**src/rtl/lampFPU_pkg.sv**
```systemverilog
// Shared FPU definitions used by the square-root arbiter.
package lampFPU_pkg;

   localparam int unsigned LAMP_FLOAT_F_DW  = 7;
   localparam int unsigned LAMP_APPROX_MULS = 3;

   // Cycles WAIT may last before the watchdog gives up on the core.
   localparam int unsigned LAMP_SQRT_ARB_WDOG_CYC = 2 * LAMP_APPROX_MULS + 8;

   localparam logic LAMP_SQRT_OP_SQRT    = 1'b0;
   localparam logic LAMP_SQRT_OP_INVSQRT = 1'b1;

   typedef enum logic [1:0] {
      StIdle  = 2'd0,
      StIssue = 2'd1,
      StWait  = 2'd2,
      StResp  = 2'd3
   } lampSqrtArbState_t;

endpackage

```
**src/rtl/lamp_fpu_rr_pick.sv**
```systemverilog
// Combinational round-robin picker: first set request at or after ptr_i, wrapping.
module lamp_fpu_rr_pick #(
   parameter int unsigned NUM_REQ = 2,
   parameter int unsigned IDX_W   = 1
) (
   input  logic [NUM_REQ-1:0] req_i,
   input  logic [IDX_W-1:0]   ptr_i,
   output logic [NUM_REQ-1:0] gnt_o,
   output logic [IDX_W-1:0]   idx_o,
   output logic               valid_o
);

   logic [IDX_W-1:0] cand;

   // Scan requesters starting at the pointer; the first hit wins.
   always_comb begin
      gnt_o   = '0;
      idx_o   = '0;
      valid_o = 1'b0;
      cand    = '0;
      for (int i = 0; i < int'(NUM_REQ); i++) begin
         cand = IDX_W'((int'(ptr_i) + i) % int'(NUM_REQ));
         if (!valid_o && req_i[cand]) begin
            valid_o     = 1'b1;
            gnt_o[cand] = 1'b1;
            idx_o       = cand;
         end
      end
   end

endmodule

```
**src/rtl/lamp_fpu_sqrt_arbiter.sv**
```systemverilog
// Round-robin arbiter sharing one mantissa sqrt / invSqrt core between requesters.
// Optional watchdog on the core handshake: define LAMP_SQRT_ARB_WDOG_EN.
module lamp_fpu_sqrt_arbiter
   import lampFPU_pkg::*;
#(
   parameter int unsigned NUM_REQ = 2,
   parameter int unsigned F_W     = LAMP_FLOAT_F_DW + 2,
   parameter int unsigned R_W     = 2 * (LAMP_FLOAT_F_DW + 1)
) (
   input  logic                   clk,
   input  logic                   rst,
`ifdef LAMP_SQRT_ARB_WDOG_EN
   output logic                   wdog_err_o,
`endif
   input  logic [NUM_REQ-1:0]     req_valid_i,
   output logic [NUM_REQ-1:0]     req_ready_o,
   input  logic [NUM_REQ-1:0]     req_op_i,
   input  logic [NUM_REQ*F_W-1:0] req_f_i,
   output logic [NUM_REQ-1:0]     rsp_valid_o,
   input  logic [NUM_REQ-1:0]     rsp_ready_i,
   output logic [R_W-1:0]         rsp_result_o,
   output logic                   busy_o,
   output logic                   core_doSqrt_o,
   output logic                   core_doInvSqrt_o,
   output logic [F_W-1:0]         core_f_o,
   input  logic [R_W-1:0]         core_result_i,
   input  logic                   core_valid_i
);

   localparam int unsigned IdxW = (NUM_REQ > 1) ? $clog2(NUM_REQ) : 1;

   lampSqrtArbState_t state_q, state_d;

   logic [IdxW-1:0]    rr_ptr_q, rr_ptr_d;
   logic [IdxW-1:0]    idx_q;
   logic               op_q;
   logic [F_W-1:0]     f_q;
   logic [R_W-1:0]     result_q;

   logic [NUM_REQ-1:0] pick_gnt;
   logic [IdxW-1:0]    pick_idx;
   logic               pick_valid;
   logic               op_sel;
   logic [F_W-1:0]     f_sel;
   logic               wdog_expire;

   lamp_fpu_rr_pick #(
      .NUM_REQ (NUM_REQ),
      .IDX_W   (IdxW)
   ) u_pick (
      .req_i   (req_valid_i),
      .ptr_i   (rr_ptr_q),
      .gnt_o   (pick_gnt),
      .idx_o   (pick_idx),
      .valid_o (pick_valid)
   );

   // Route the picked requester's op and operand with constant slices.
   always_comb begin
      op_sel = 1'b0;
      f_sel  = '0;
      for (int k = 0; k < int'(NUM_REQ); k++) begin
         if (pick_idx == IdxW'(k)) begin
            op_sel = req_op_i[k];
            f_sel  = req_f_i[k*F_W +: F_W];
         end
      end
   end

`ifdef LAMP_SQRT_ARB_WDOG_EN
   localparam int unsigned WdogW = $clog2(LAMP_SQRT_ARB_WDOG_CYC);

   logic [WdogW-1:0] wdog_cnt_q;
   logic             wdog_err_q;

   assign wdog_expire = (state_q == StWait) && !core_valid_i &&
                        (wdog_cnt_q == WdogW'(LAMP_SQRT_ARB_WDOG_CYC - 1));

   // Count WAIT cycles; flag timeouts and core valids arriving outside WAIT.
   always_ff @(posedge clk or negedge rst) begin
      if (!rst) begin
         wdog_cnt_q <= '0;
         wdog_err_q <= 1'b0;
      end else begin
         if (state_q == StWait) begin
            wdog_cnt_q <= wdog_cnt_q + 1'b1;
         end else begin
            wdog_cnt_q <= '0;
         end
         if (wdog_expire || (core_valid_i && (state_q != StWait))) begin
            wdog_err_q <= 1'b1;
         end
      end
   end

   assign wdog_err_o = wdog_err_q;
`else
   assign wdog_expire = 1'b0;
`endif

   // State register.
   always_ff @(posedge clk or negedge rst) begin
      if (!rst) begin
         state_q <= StIdle;
      end else begin
         state_q <= state_d;
      end
   end

   // Next-state and round-robin pointer update.
   always_comb begin
      state_d  = state_q;
      rr_ptr_d = rr_ptr_q;
      unique case (state_q)
         StIdle: begin
            if (pick_valid) state_d = StIssue;
         end
         StIssue: begin
            state_d = StWait;
         end
         StWait: begin
            if (core_valid_i || wdog_expire) state_d = StResp;
         end
         StResp: begin
            if (rsp_ready_i[idx_q]) begin
               state_d  = StIdle;
               rr_ptr_d = (idx_q == IdxW'(NUM_REQ - 1)) ? '0 : idx_q + 1'b1;
            end
         end
         default: state_d = StIdle;
      endcase
   end

   // Outputs decoded from the current state.
   always_comb begin
      req_ready_o      = '0;
      rsp_valid_o      = '0;
      busy_o           = (state_q != StIdle);
      core_doSqrt_o    = 1'b0;
      core_doInvSqrt_o = 1'b0;
      unique case (state_q)
         StIdle:  req_ready_o = pick_gnt;
         StIssue: begin
            core_doSqrt_o    = (op_q == LAMP_SQRT_OP_SQRT);
            core_doInvSqrt_o = (op_q == LAMP_SQRT_OP_INVSQRT);
         end
         StWait:  ;
         StResp:  rsp_valid_o[idx_q] = 1'b1;
         default: ;
      endcase
   end

   // Latch the accepted request, capture the core result, advance the pointer.
   always_ff @(posedge clk or negedge rst) begin
      if (!rst) begin
         rr_ptr_q <= '0;
         idx_q    <= '0;
         op_q     <= LAMP_SQRT_OP_SQRT;
         f_q      <= '0;
         result_q <= '0;
      end else begin
         rr_ptr_q <= rr_ptr_d;
         if ((state_q == StIdle) && pick_valid) begin
            idx_q <= pick_idx;
            op_q  <= op_sel;
            f_q   <= f_sel;
         end
         if (state_q == StWait) begin
            if (core_valid_i) begin
               result_q <= core_result_i;
            end else if (wdog_expire) begin
               result_q <= '0;
            end
         end
      end
   end

   assign core_f_o     = f_q;
   assign rsp_result_o = result_q;

endmodule

```
**config.mk**
```make
export PLATFORM = ihp-sg13g2
export DESIGN_NAME = lamp_fpu_sqrt_arbiter
export DESIGN_NICKNAME = d
export VERILOG_FILES = /design/src/rtl/lampFPU_pkg.sv /design/src/rtl/lamp_fpu_rr_pick.sv /design/src/rtl/lamp_fpu_sqrt_arbiter.sv
export SDC_FILE = /design/constraint.sdc
export NUM_CORES = 1
export LEC_CHECK = 0
export ABC_CLOCK_PERIOD_IN_PS = 1000
export BUFFER_PORTS_ARGS = -buffer_cell sg13g2_buf_2
export CAP_MARGIN = 20
export CELL_PAD_IN_SITES_DETAIL_PLACEMENT = 0
export CELL_PAD_IN_SITES_GLOBAL_PLACEMENT = 2
export CORE_ASPECT_RATIO = 2
export CORE_MARGIN = 20
export CORE_UTILIZATION = 27
export CTS_CLUSTER_DIAMETER = 40
export DETAILED_ROUTE_END_ITERATION = 10
export GPL_ROUTABILITY_DRIVEN = 0
export PLACE_DENSITY = 0.86
export SYNTH_ARGS = -nofsm -noshare
export SYNTH_HDL_FRONTEND = slang
export SYNTH_SLANG_ARGS = --single-unit
```
**constraint.sdc**
```tcl
create_clock -name clk -period 1 [get_ports clk]
set_clock_uncertainty 0.2 [all_clocks]
set_input_delay 0.1 -clock clk [delete_from_list [all_inputs] [get_ports clk]]
set_output_delay 0.1 -clock clk [all_outputs]
set_load 0.03 [all_outputs]
```
==> results of run 1 <==
==> cell families (layout without fill, tap and decap cells) <==
kind of cell	count (synthesis)	in the layout	share of synthesized area
buffers and inverters	25	179	0.08957
AOI/OAI and AO/OA	37	37	0.1527
DFF	30	30	0.5455
and+or+nand+nor	27	27	0.09362
muxes	17	17	0.1185
==> tightest hold or removal path, stage by stage <==
cell      delay, ns
buf_2          0.07
nand2b_2       0.05
a221oi_1       0.07
a22oi_1        0.06
==> timing repair <==
item | CTS | global route
hold endpoints to repair | 30 | 1
setup endpoints to repair | 13 | 36
setup buffers | 9 | 3
gates resized for setup | 27 | 6
pin swaps | 7 | 8
==> synth_stat cells, types with 2 or more instances <==
library cell  number
a21oi_1            2
a221oi_1          10
a22oi_1           10
and2_1            13
buf_2              6
buf_4              2
dfrbpq_1          30
inv_1             13
mux2_1            11
mux2_2             6
nand2_1            2
nand2b_1           2
nor3_1             3
o21ai_1           14
or2_1              2
==> layer usage <==
metal,part of all wire,up-vias,wire length (um)
Metal5,0,-,0
Metal1,-,809,-
Metal3,0.36,33,2594
Metal4,0.028,0,202
Metal2,0.62,636,4471
==> report_power, final <==
group          total, uW  internal [uW]  switching (uW)
sequential          2650           2430             217
combinational       2580           1330            1250
clock                685            390             295
==> flip-flops by register name, summed over array words and instances (netlist names) <==
name / count
core_f_o: 9
idx_q: 1
op_q: 1
rr_ptr_q: 1
rsp_result_o: 16
state_q: 2
==> stage by stage <==
stage               hold WS [ns]  total power [uW]  setup slack [ns]
CTS                    -0.001996              5905           -0.1297
detailed placement       0.08093              4757         -0.003270
global route           -0.003497              6236           -0.1787
floorplan              -0.002992              3961           0.01610
global placement         0.07485              4739          0.006000
finish                 -0.009782              5916           -0.1250
==> final cells by class <==
class	instances	area (um2)	share of cell area
Clock buffer	14	166.9	0.03590
Clock inverter	2	10.89	0.002341
Inverter	15	92.53	0.01990
Multi-Input combinational cell	81	1025	0.2204
Sequential cell	30	1475	0.3172
Timing Repair Buffer	148	1880	0.4042
==> how the worst max path moves through the flow <==
stage | startpoint | to | cells past startpoint
6_report | state_q[1]$_DFFE_PN0P_ | req_ready_o[1] | 4
4_1_cts | state_q[1]$_DFFE_PN0P_ | req_ready_o[1] | 4
5_1_grt | state_q[1]$_DFFE_PN0P_ | req_ready_o[1] | 4
3_5_place_dp | rr_ptr_q$_DFFE_PN0P_ | core_f_o[1]$_DFFE_PN0P_ | 4
3_3_place_gp | rr_ptr_q$_DFFE_PN0P_ | core_f_o[1]$_DFFE_PN0P_ | 4
2_1_floorplan | state_q[1]$_DFFE_PN0P_ | idx_q$_DFFE_PN0P_ | 4
==> out/summary.txt, run 1 <==
status: complete, but fails checks
violated checks: negative hold slack, negative setup slack
Pins Over Slew Limit: 0
CTS hold repair buffers: 38
Clk Latency, worst-skew pair: 0.22 ns
Tot GR Track Use: 0.05245
Worst Hold Class: input pin to register
via count: 1478
Finished Layout Cells: 290
period utilisation layout: 1.125
GR Util Metal3: 0.06657
final wirelength: 7.268 mm
Synth warnings: 1
H-tree depth: 3
first drt pass iteration count: 4
Most used DFF post-synth: dfrbpq_1
Core Util, Final: 0.4876
Critical Path RT: 0.70 ns
Max Cap Viol: 0
IO Port Bufs: 74
Mapped Area: 2694 um2
FF+latch count, synth: 30
Rel. slew slack: 0.9145
count of cell types in the netlist: 25
worst hold slack: -0.009782 ns
Slowest-stage cell, CP: dfrbpq_2
post-DP HPWL: 5.410 mm
pwr/cell area: 1272 nW/um2
drt wl/cell: 25.06 um
syn_area_per_cell: 19.81 um2
placed cells: 225
Hold Path End: core_f_o[4]$_DFFE_PN0P_
final instance area: 4650 um2
Metal2 GRT Util: 0.1530
crit path DAT: 0.82 ns
Final setup viols: 35
placed inst area: 3525 um2
Iteration-0 DRC Markers: 84
I/O Pins: 75
Layout fillers: 552
Die Area: 20060 um2
DRC violations left: 0
Worst R2R Start: state_q[0]$_DFFE_PN0P_
Worst setup EP type: primary output
Critical Path Start Type: register
Tmin final: 1.125 ns
Metal4 Track Usage GR: 0.001419
worst setup path category: register to primary output
reg2reg setup slack: -0.08 ns
Pleak: 0.3492 uW
synth top area cells: dfrbpq_1, mux2_1, a221oi_1, o21ai_1, mux2_2
global route hottest layer: Metal2
Peak supply drop: 5.342 mV
DIE WIDTH: 110.6 um
total grt overflow: 0
number of CTS-inserted buffers: 9
unrepaired setup endpoints after global routing: yes
syn_nets: 179
# Taps: 0
share of cells above drive strength 1: 0.4276
Vias/cell: 5.097
DIE HEIGHT: 181.3 um
Area Overhead vs Synth: 72.59%
commonest non-fill, non-tap cell in the layout: buf_2
Rows: 36
# diodes: 0
final hold vios: 2
Post-DRT Antenna Nets: 0
crit path max fanout: 4
Seq/Total Area, Yosys: 0.5455
Reg2Reg Depth: 7
commonest cells after routing, fill and taps aside: buf_2, dlygate4sd3_1, dfrbpq_1
final setup TNS: -1.916 ns
crit path buf inv count: 2
FF-to-FF End: rr_ptr_q$_DFFE_PN0P_
final net count: 328
largest area contributor in the netlist: dfrbpq_1
clk sinks: 30
core area: 9536 um2
CTS tree: built
Critical Path Max Stage Delay: 0.20 ns
maximum root-to-sink buffer count: 2
fmax: 0.8889 GHz
Slew @ Worst Pin: 0.2143 ns
initial antenna violation count: 0
first-pass GRT wire length: 11.02 mm
hold path startpoint: req_valid_i[0]
largest net degree at the start of global routing: 9
number of global-route vias before repair: 1548
Starting Density: 0.2825
Yosys top cell area share: 0.5455
Post-Synthesis Cells: 136
Hold Crit Depth: 4
CTS root buf: buf_4
final setup margin: -0.1250 ns
max-fanout violation count: 0
Worst-path clk slew: 0.04 ns
cell chain of the critical path: nor2_2, inv_4, nor3_2, buf_8
CP top delay family: simple AND/OR/NAND/NOR gates
(Power assumes the default switching activity.)
==> run 2, diff against run 1 <==
==> constraint.sdc (replaced) <==
create_clock -name clk -period 1 [get_ports clk]
set_clock_uncertainty 0.2 [all_clocks]
set_input_delay 0.2 -clock clk [delete_from_list [all_inputs] [get_ports clk]]
set_output_delay 0.2 -clock clk [all_outputs]
set_load 0.03 [all_outputs]
==> out/summary.txt, run 2 (synthesis results as in run 1) <==
Rel. slew slack: 0.9415 (was 0.9145)
CTS tree: built (unchanged)
commonest cells after routing, fill and taps aside: buf_2, buf_1, dfrbpq_1 (was buf_2, dlygate4sd3_1, dfrbpq_1)
period utilisation layout: 1.228 (was 1.125)
core area: 9536 um2 (unchanged)
Metal4 Track Usage GR: 0 (was 0.001419)
Max Cap Viol: 0 (unchanged)
CP startpoint: state_q[1]$_DFFE_PN0P_ (unchanged)
# diodes: 0 (unchanged)
commonest non-fill, non-tap cell in the layout: buf_2 (unchanged)
final setup margin: -0.2278 ns (was -0.1250 ns)
Tot GR Track Use: 0.05066 (was 0.05245)
via count: 1477 (was 1478)
hold path startpoint: rsp_ready_i[0] (was req_valid_i[0])
CP top delay family: buffers and inverters (was simple AND/OR/NAND/NOR gates)
number of CTS-inserted buffers: 9 (unchanged)
status: complete, but fails checks (unchanged)
Core Util, Final: 0.4741 (was 0.4876)
global route hottest layer: Metal2 (unchanged)
CTS root buf: buf_4 (unchanged)
Rows: 36 (unchanged)
violated checks: negative setup slack (was negative hold slack, negative setup slack)
DIE HEIGHT: 181.3 um (unchanged)
H-tree depth: 3 (unchanged)
Critical Path Max Stage Delay: 0.21 ns (was 0.20 ns)
clock share of power: 0.118 (was 0.116)
Metal4 WL: 186 um (was 202 um)
Tmin final: 1.228 ns (was 1.125 ns)
IO Port Bufs: 74 (unchanged)
GR Util Metal3: 0.06371 (was 0.06657)
Vias/cell: 5.041 (was 5.097)
placed inst area: 3663 um2 (was 3525 um2)
number of global-route vias before repair: 1552 (was 1548)
combinational power share: 0.434 (was 0.436)
Starting Density: 0.2825 (unchanged)
max-fanout violation count: 0 (unchanged)
Post-DRT Antenna Nets: 0 (unchanged)
cell chain of the critical path: buf_2, and2_1, and2_1, buf_4 (was nor2_2, inv_4, nor3_2, buf_8)
crit path max fanout: 5 (was 4)
Metal2 wire length: 4.439 mm (was 4.471 mm)
Clk Latency, worst-skew pair: 0.22 ns (about the same)
worst hold slack: 0.01338 ns (was -0.009782 ns)
final hold vios: 0 (was 2)
P_int: 4120 uW (was 4156 uW)
Metal2 GRT Util: 0.1499 (was 0.1530)
crit path buf inv count: 2 (unchanged)
Slowest-stage cell, CP: dfrbpq_2 (unchanged)
crit path DAT: 0.83 ns (was 0.82 ns)
Iteration-0 DRC Markers: 57 (was 84)
first drt pass iteration count: 4 (unchanged)
maximum root-to-sink buffer count: 2 (unchanged)
first-pass GRT wire length: 10.68 mm (was 11.02 mm)
Slew @ Worst Pin: 0.1468 ns (was 0.2143 ns)
final wirelength: 7.186 mm (was 7.268 mm)
pwr/cell area: 1300 nW/um2 (was 1272 nW/um2)
clk sinks: 30 (unchanged)
# Taps: 0 (unchanged)
Peak supply drop: 12.52 mV (was 5.342 mV)
share of cells above drive strength 1: 0.4232 (was 0.4276)
Worst R2R Start: state_q[0]$_DFFE_PN0P_ (unchanged)
drt wl/cell: 24.53 um (was 25.06 um)
fmax: 0.8145 GHz (was 0.8889 GHz)
Pins Over Slew Limit: 0 (unchanged)
initial antenna violation count: 0 (unchanged)
final net count: 331 (was 328)
largest net degree at the start of global routing: 9 (unchanged)
Area Overhead vs Synth: 67.81% (was 72.59%)
Critical Path RT: 0.60 ns (was 0.70 ns)
Net Sw Power: 1756 uW (was 1760 uW)
Total Power: 5876 uW (was 5916 uW)
Final setup viols: 33 (was 35)
final instance area: 4521 um2 (was 4650 um2)
I/O Pins: 75 (unchanged)
Worst Hold Class: input pin to register (unchanged)
post-DP HPWL: 5.641 mm (was 5.410 mm)
DIE WIDTH: 110.6 um (unchanged)
switching share of total power: 0.2989 (was 0.2975)
Reg power frac: 0.449 (was 0.448)
Die Area: 20060 um2 (unchanged)
DRC violations left: 0 (unchanged)
unrepaired setup endpoints after global routing: yes (unchanged)
Most common cell on crit path: and2_1
pre-CTS setup slack: -0.1094 ns (was -0.003270 ns)
Critical Path Start Type: register (unchanged)
worst setup path category: register to primary output (unchanged)
Pleak: 0.3517 uW (was 0.3492 uW)
Worst setup EP type: primary output (unchanged)
Worst-path clk slew: 0.04 ns (about the same)
total grt overflow: 0 (unchanged)
max FFs per register: 16 (unchanged)
Routed Metal3 length: 2.560 mm (was 2.594 mm)
run 2: through the flow:
step	setup TNS (ns)	std cells
finish	-3.476	293
global route	-5.105	293
CTS	-2.749	286
detailed placement	-1.538	240
global placement	-1.327	240
floorplan	-0.01270	136
run 2: timing repair:
| action | in CTS | in global routing |
|---|---|---|
| gates resized for setup | 15 | 5 |
| pin swaps | 4 | 6 |
| setup endpoints to repair | 18 | 35 |
| cloned | 0 | 0 |
| hold endpoints to repair | 28 | 0 |
| setup buffers | 3 | 8 |
| hold buffers | 27 | 0 |
run 2: worst min-delay path, cell delays in order:
cell and delay, ns:
buf_2 0.06, a21oi_1 0.07, o21ai_1 0.06
run 2: layout make-up:
| type | count | area, um2 |
|---|---|---|
| Multi-Input combinational cell | 81 | 1002 |
| Sequential cell | 30 | 1473 |
| Timing Repair Buffer | 151 | 1780 |
| Inverter | 15 | 88.91 |
| Clock buffer | 14 | 166.9 |
| Clock inverter | 2 | 10.89 |
| Fill cell | 575 | 5015 |
run 2: worst paths after layout:
path                       depth (start not counted)                      endpoint  slack, ns
hold / removal                                     3          rr_ptr_q$_DFFE_PN0P_       0.01
max in group asynchronous                          3             idx_q$_DFFE_PN0P_       0.02
setup / recovery                                   4                rsp_valid_o[1]      -0.23
hold reg to reg                                    2       core_f_o[2]$_DFFE_PN0P_       0.10
min in group asynchronous                          2  rsp_result_o[14]$_DFFE_PN0P_       0.38
setup reg to reg                                   8       core_f_o[0]$_DFFE_PN0P_      -0.14
run 2: power groups by stage:
stage               Combinational [uW]  Sequential, uW  Clock [uW]
CTS                               2450            2640         715
global placement                  2180            2640           0
detailed placement                2190            2650           0
floorplan                          884            3090           0
global route                      2710            2690         771
finish                            2550            2640         692
run 2: metal layers:
metal   part of all wire  vias up
Metal4             0.026        0
Metal5                 0        -
Metal3              0.36       28
Metal1                 -      817
Metal2              0.62      632
